<file path="src/rtl/tratador_interrupcao_if.sv">
// Core-side bundle of the interrupt handler: requests and core status in,
// PC redirect and saved context out.
interface tratador_interrupcao_if #(
    parameter int ADDR_WIDTH = 13
);
    logic                  int_halt;
    logic                  int_clk;
    logic [ADDR_WIDTH-1:0] pc;
    logic                  instr_done;
    logic                  reti;
    logic                  int_enable;
    logic                  pc_load;
    logic [ADDR_WIDTH-1:0] pc_target;
    logic [ADDR_WIDTH-1:0] epc;
    logic [1:0]            cause;
    logic                  in_handler;

    modport master (
        output int_halt, int_clk, pc, instr_done, reti, int_enable,
        input  pc_load, pc_target, epc, cause, in_handler
    );

    modport slave (
        input  int_halt, int_clk, pc, instr_done, reti, int_enable,
        output pc_load, pc_target, epc, cause, in_handler
    );
endinterface

</file>
<file path="src/rtl/tratador_interrupcao.sv">
// Interrupt handler: latches HALT/timer requests, vectors to the OS handler at
// an instruction boundary and resumes the interrupted process on reti.
module tratador_interrupcao #(
    parameter int                    ADDR_WIDTH   = 13,
    parameter logic [ADDR_WIDTH-1:0] HANDLER_ADDR = ADDR_WIDTH'(1)
) (
    input  logic                     clk,
    input  logic                     reset,
    tratador_interrupcao_if.slave    bus
);
    // state | meaning: IDLE none | WAIT_BOUNDARY await commit | VECTOR jump | SERVICE handler | RETURN resume
    typedef enum logic [2:0] {
        S_IDLE,
        S_WAIT_BOUNDARY,
        S_VECTOR,
        S_SERVICE,
        S_RETURN
    } state_t;

    state_t                state;
    state_t                state_nxt;
    logic                  pend_halt;
    logic                  pend_clk;
    logic [ADDR_WIDTH-1:0] epc_q;
    logic [1:0]            cause_q;
    logic                  take_halt;
    logic                  take_clk;
    logic                  clr_cause;

    always_ff @(posedge clk) begin
        if (reset) begin
            state <= S_IDLE;
        end else begin
            state <= state_nxt;
        end
    end

    always_comb begin
        state_nxt = state;
        take_halt = 1'b0;
        take_clk  = 1'b0;
        clr_cause = 1'b0;
        case (state)
            S_IDLE: begin
                if (bus.int_enable &&
                    (pend_halt || pend_clk || bus.int_halt || bus.int_clk)) begin
                    state_nxt = S_WAIT_BOUNDARY;
                end
            end
            S_WAIT_BOUNDARY: begin
                if (bus.instr_done && bus.int_enable) begin
                    state_nxt = S_VECTOR;
                    if (pend_halt) begin
                        take_halt = 1'b1;
                    end else begin
                        take_clk = 1'b1;
                    end
                end
            end
            S_VECTOR: begin
                state_nxt = S_SERVICE;
            end
            S_SERVICE: begin
                if (bus.reti) begin
                    state_nxt = S_RETURN;
                    clr_cause = 1'b1;
                end
            end
            S_RETURN: begin
                if ((pend_halt || pend_clk) && bus.int_enable) begin
                    state_nxt = S_WAIT_BOUNDARY;
                end else begin
                    state_nxt = S_IDLE;
                end
            end
            default: begin
                state_nxt = S_IDLE;
            end
        endcase
    end

    // A request landing on the consuming edge re-arms its flag.
    always_ff @(posedge clk) begin
        if (reset) begin
            pend_halt <= 1'b0;
            pend_clk  <= 1'b0;
            epc_q     <= '0;
            cause_q   <= 2'b00;
        end else begin
            pend_halt <= (pend_halt & ~take_halt) | bus.int_halt;
            pend_clk  <= (pend_clk & ~take_clk) | bus.int_clk;
            if (take_halt) begin
                epc_q   <= bus.pc;
                cause_q <= 2'b10;
            end else if (take_clk) begin
                epc_q   <= bus.pc + ADDR_WIDTH'(1);
                cause_q <= 2'b01;
            end else if (clr_cause) begin
                cause_q <= 2'b00;
            end
        end
    end

    always_comb begin
        bus.pc_load    = 1'b0;
        bus.pc_target  = '0;
        bus.in_handler = 1'b0;
        bus.epc        = epc_q;
        bus.cause      = cause_q;
        case (state)
            S_VECTOR: begin
                bus.pc_load    = 1'b1;
                bus.pc_target  = HANDLER_ADDR;
                bus.in_handler = 1'b1;
            end
            S_SERVICE: begin
                bus.in_handler = 1'b1;
            end
            S_RETURN: begin
                bus.pc_load   = 1'b1;
                bus.pc_target = epc_q;
            end
            default: begin
                bus.pc_load = 1'b0;
            end
        endcase
    end
endmodule

</file>
<file path="src/flat_wrapper.sv">
// flat-port wrapper written by rule: the top's interface ports become plain ports
module tratador_interrupcao_flat 
#(
    parameter int                    ADDR_WIDTH   = 13,
    parameter logic [ADDR_WIDTH-1:0] HANDLER_ADDR = ADDR_WIDTH'(1)
)
  (clk, reset, bus_int_halt, bus_int_clk, bus_pc, bus_instr_done, bus_reti, bus_int_enable, bus_pc_load, bus_pc_target, bus_epc, bus_cause, bus_in_handler);
  tratador_interrupcao_if #(.ADDR_WIDTH(ADDR_WIDTH)) bus_i ();
  input  logic clk;
  input  logic reset;
  input wire logic [$bits(bus_i.int_halt)-1:0] bus_int_halt;
  input wire logic [$bits(bus_i.int_clk)-1:0] bus_int_clk;
  input wire logic [$bits(bus_i.pc)-1:0] bus_pc;
  input wire logic [$bits(bus_i.instr_done)-1:0] bus_instr_done;
  input wire logic [$bits(bus_i.reti)-1:0] bus_reti;
  input wire logic [$bits(bus_i.int_enable)-1:0] bus_int_enable;
  output wire logic [$bits(bus_i.pc_load)-1:0] bus_pc_load;
  output wire logic [$bits(bus_i.pc_target)-1:0] bus_pc_target;
  output wire logic [$bits(bus_i.epc)-1:0] bus_epc;
  output wire logic [$bits(bus_i.cause)-1:0] bus_cause;
  output wire logic [$bits(bus_i.in_handler)-1:0] bus_in_handler;
  assign bus_i.int_halt = bus_int_halt;
  assign bus_i.int_clk = bus_int_clk;
  assign bus_i.pc = bus_pc;
  assign bus_i.instr_done = bus_instr_done;
  assign bus_i.reti = bus_reti;
  assign bus_i.int_enable = bus_int_enable;
  assign bus_pc_load = bus_i.pc_load;
  assign bus_pc_target = bus_i.pc_target;
  assign bus_epc = bus_i.epc;
  assign bus_cause = bus_i.cause;
  assign bus_in_handler = bus_i.in_handler;
  tratador_interrupcao #(.ADDR_WIDTH(ADDR_WIDTH), .HANDLER_ADDR(HANDLER_ADDR)) u_core (.clk(clk), .reset(reset), .bus(bus_i));
endmodule
</file>
<file path="config.mk">
export PLATFORM = ihp-sg13g2
export DESIGN_NAME = tratador_interrupcao_flat
export DESIGN_NICKNAME = d
export VERILOG_FILES = /design/src/rtl/tratador_interrupcao_if.sv /design/src/rtl/tratador_interrupcao.sv /design/src/flat_wrapper.sv
export SDC_FILE = /design/constraint.sdc
export NUM_CORES = 1
export LEC_CHECK = 0
export BUFFER_PORTS_ARGS = -buffer_cell sg13g2_buf_2
export CORE_MARGIN = 20
export CORE_UTILIZATION = 24
export CTS_CLUSTER_SIZE = 6
export DETAILED_ROUTE_END_ITERATION = 8
export GPL_TIMING_DRIVEN = 0
export PLACE_DENSITY_LB_ADDON = 0.12
export SYNTH_ARGS = -nofsm -noshare
export SYNTH_HDL_FRONTEND = slang
export SYNTH_SLANG_ARGS = --single-unit
</file>
<file path="constraint.sdc">
create_clock -name clk -period 2 [get_ports clk]
set_clock_uncertainty 0.15 [all_clocks]
set_input_delay 0.4 -clock clk [delete_from_list [all_inputs] [get_ports clk]]
set_output_delay 0.4 -clock clk [all_outputs]
set_load 0.02 [all_outputs]
</file>
==> summary.md <==
| Metric | Value |
|---|---|
| Final min period | `1802 ps` |
| Metal4 wire len | `22 um` |
| Tap cells | `0` |
| First-pass detailed-route iteration total | `4` |
| Gp weighted congestion | `0.4900` |
| Share of layout cells above drive strength 1 | `29.60%` |
| Worst setup SP type | `flop` |
| Overall routing resource usage | `4.167%` |
| Synth-to-layout area growth | `32.11%` |
| CP arrival | `1250 ps` |
| Metal2 wire length | `2719 um` |
| # IOs | `50` |
| Peak VDD IR | `1328 uV` |
| Max-Cap Viols | `0` |
| Wirelength per Cell | `24.12 um` |
| Worst Path Required | `1450 ps` |
| Drt total wl | `5378 um` |
| Fin. Hold Viols | `0` |
| FF+latch area | `979.8 sq um` |
| # setup viols final | `0` |
| Final core utilization | `33.33%` |
| Fin nets | `245` |
| R2R setup slack | `510 ps` |
| Metal3 wire length | `2637 um` |
| Most frequent cells in the layout | `buf_2 (53), dfrbpq_1 (20), tiehi (20)` |
| Slowest-stage cell, CP | `nor2b_2` |
| Synth Flop Type | `dfrbpq_1` |
| TritonCTS Buffers | `5` |
| Num rows | `24` |
| Max clock buf depth | `2` |
| CTS root buf | `buf_4` |
| Core area | `0.008622 sq mm` |
| Max-fanout violation count | `0` |
| Normalized max-slew margin | `86.52%` |
| Setup crit end kind | `output port` |
| Die W | `135.2 um` |
| Leak | `365.0 nW` |
| Antenna fix cells | `0` |
| Via count | `1174` |
| Post-synthesis sequential area ratio | `45.04%` |
| Number of global-route vias before repair | `1281` |
| Dpl hpwl | `4375 um` |
| Power Dens Cells | `301.0 mW/mm^2` |
| Crit Path Class | `flop to output port` |
| Worst Tran Pin Value | `337.9 ps` |
| Mapped cell area | `0.002175 sq mm` |
| Number of synthesized register bits | `20` |
| DRC | `0` |
| Max frequency | `555.0 MHz` |
| Avg Cell Area, Syn | `14.90 sq um` |
| Cell Chain, Critical Path | `buf_2, buf_1, nor2b_2, nor2b_2, buf_4, and2_1, buf_2` |
| Final Total Pwr | `0.0008649 W` |
| Post-DRT Antenna Nets | `0` |
| Slowest cell delay on critical path | `200 ps` |
| Post-CTS setup buffer count | `0` |
| Die Y-Extent | `135.2 um` |
| Pin count of the biggest net entering global routing | `9` |
| Initial Utilization | `25.23%` |
| Worst-path clk slew | `40 ps` |
| Slew Limit Fails | `0` |
| Initial antenna violation count | `0` |
| Status | `finished clean` |
| Post-Route Setup TNS | `0 ps` |
| Worst Hold Class | `flop to flop` |
| Area occupied by multi-input gates | `0.001081 sq mm` |
| Maximum fanout along the worst path | `8` |
| Tcrit/Tclk final | `90.08%` |
| Yosys cell types | `25` |
| First-pass GRT wire length | `8150 um` |
| Synthesized instance count | `146` |
| Synth warn | `1` |
| CTS sink count | `20` |
| Commonest non-fill, non-tap cell in the layout | `buf_2` |
| RSZ-0062 raised after global routing | `false` |
| IO Port Bufs | `49` |
| 1st-iter DRT viols | `39` |
| Congestion Overflow GR | `0` |
| Fillers | `605` |
| CTS tree | `built` |
| H-tree levels | `2` |
| Die area | `0.01828 sq mm` |
| Clock Latency Late Sink | `190 ps` |
| Post-DR vias/cell | `5.265` |
==> state kept, by name, summed over array words and instances, names as in the netlist <==
name              flops
u_core.state          3
u_core.pend_clk       1
u_core.bus.cause      2
u_core.bus.epc       13
u_core.pend_halt      1
==> cells in the mapped netlist, drive strengths merged, types with 3 or more instances <==
master / number / area share (%)
o21ai: 13 / 5.4
dfrbpq: 20 / 45
nand2: 7 / 2.3
nor3: 9 / 4.1
buf: 8 / 3.8
nand3: 7 / 2.9
nor2: 17 / 5.7
nor2b: 6 / 2.5
and2: 12 / 5.0
inv: 6 / 1.5
nand4: 3 / 1.5
xnor2: 11 / 7.3
a21oi: 16 / 6.7
nor4: 4 / 2.5
==> routing by layer <==
layer | vias to the layer above | global-route usage [%] | part of all wire [%]
Metal1 | 646 | - | -
Metal2 | 520 | 9.702 | 51
Metal3 | 8 | 7.236 | 49
Metal4 | 0 | 0 | 0.41
Metal5 | - | 0 | 0
==> where the power goes <==
part           switching (W)  total [W]  internal (W)
clock network      0.0000965   0.000189     0.0000921
logic              0.0000581  0.0000993     0.0000412
registers          0.0000114   0.000577      0.000565
total               0.000166   0.000865      0.000699
==> repair_timing <==
| item | in CTS | in global routing |
|---|---|---|
| hold buffers | 0 | 0 |
| pin swaps | 0 | 0 |
| setup endpoints to repair | 8 | 8 |
| resized for setup | 2 | 2 |
==> critical path: cells and delay by family (launching register included) <==
kind / cells / cell delay (ps)
and+or+nand+nor: 3 / 390
buffers and inverters: 4 / 480
DFF: 1 / 190
==> layout make-up <==
type,instances,area share [%]
buffer,7,2.588
clock buffer,5,2.525
inverter,6,1.136
multi-input combinational,111,37.63
sequential,20,34.09
tie,20,5.051
timing repair buffer,54,16.98
==> logic make-up after synthesis <==
group	count (synthesis)	synth area share (%)
xor+xnor	12	8.007
flops	20	45.04
compound gates	29	12.09
buf+inv	14	5.254
other cells	1	0.3336
simple gates	70	29.27
==> final timing paths <==
check,from,end,cells past startpoint
worst min-delay path,u_core.bus.cause[0],u_core.bus.cause[0],2
worst min register to register,u_core.bus.cause[0],u_core.bus.cause[0],2
worst max-delay path,u_core.state[1],bus_pc_target[2],7
worst max register to register,u_core.state[0],u_core.bus.epc[4],6
==> metrics by stage <==
step | setup WS (ps) | hold slack (ps) | instance area [sq um] | cells
final | 198.3 | 159.3 | 2874 | 223
after global routing | 34.60 | 189.2 | 2874 | 223
after CTS | 22.67 | 162.1 | 2872 | 224
after detailed placement | 137.7 | 149.6 | 2794 | 219
after global placement | 344.5 | 153.1 | 2758 | 214
after floorplan | 619.1 | 133.0 | 2313 | 165
Power figures use the tool's default switching activity.
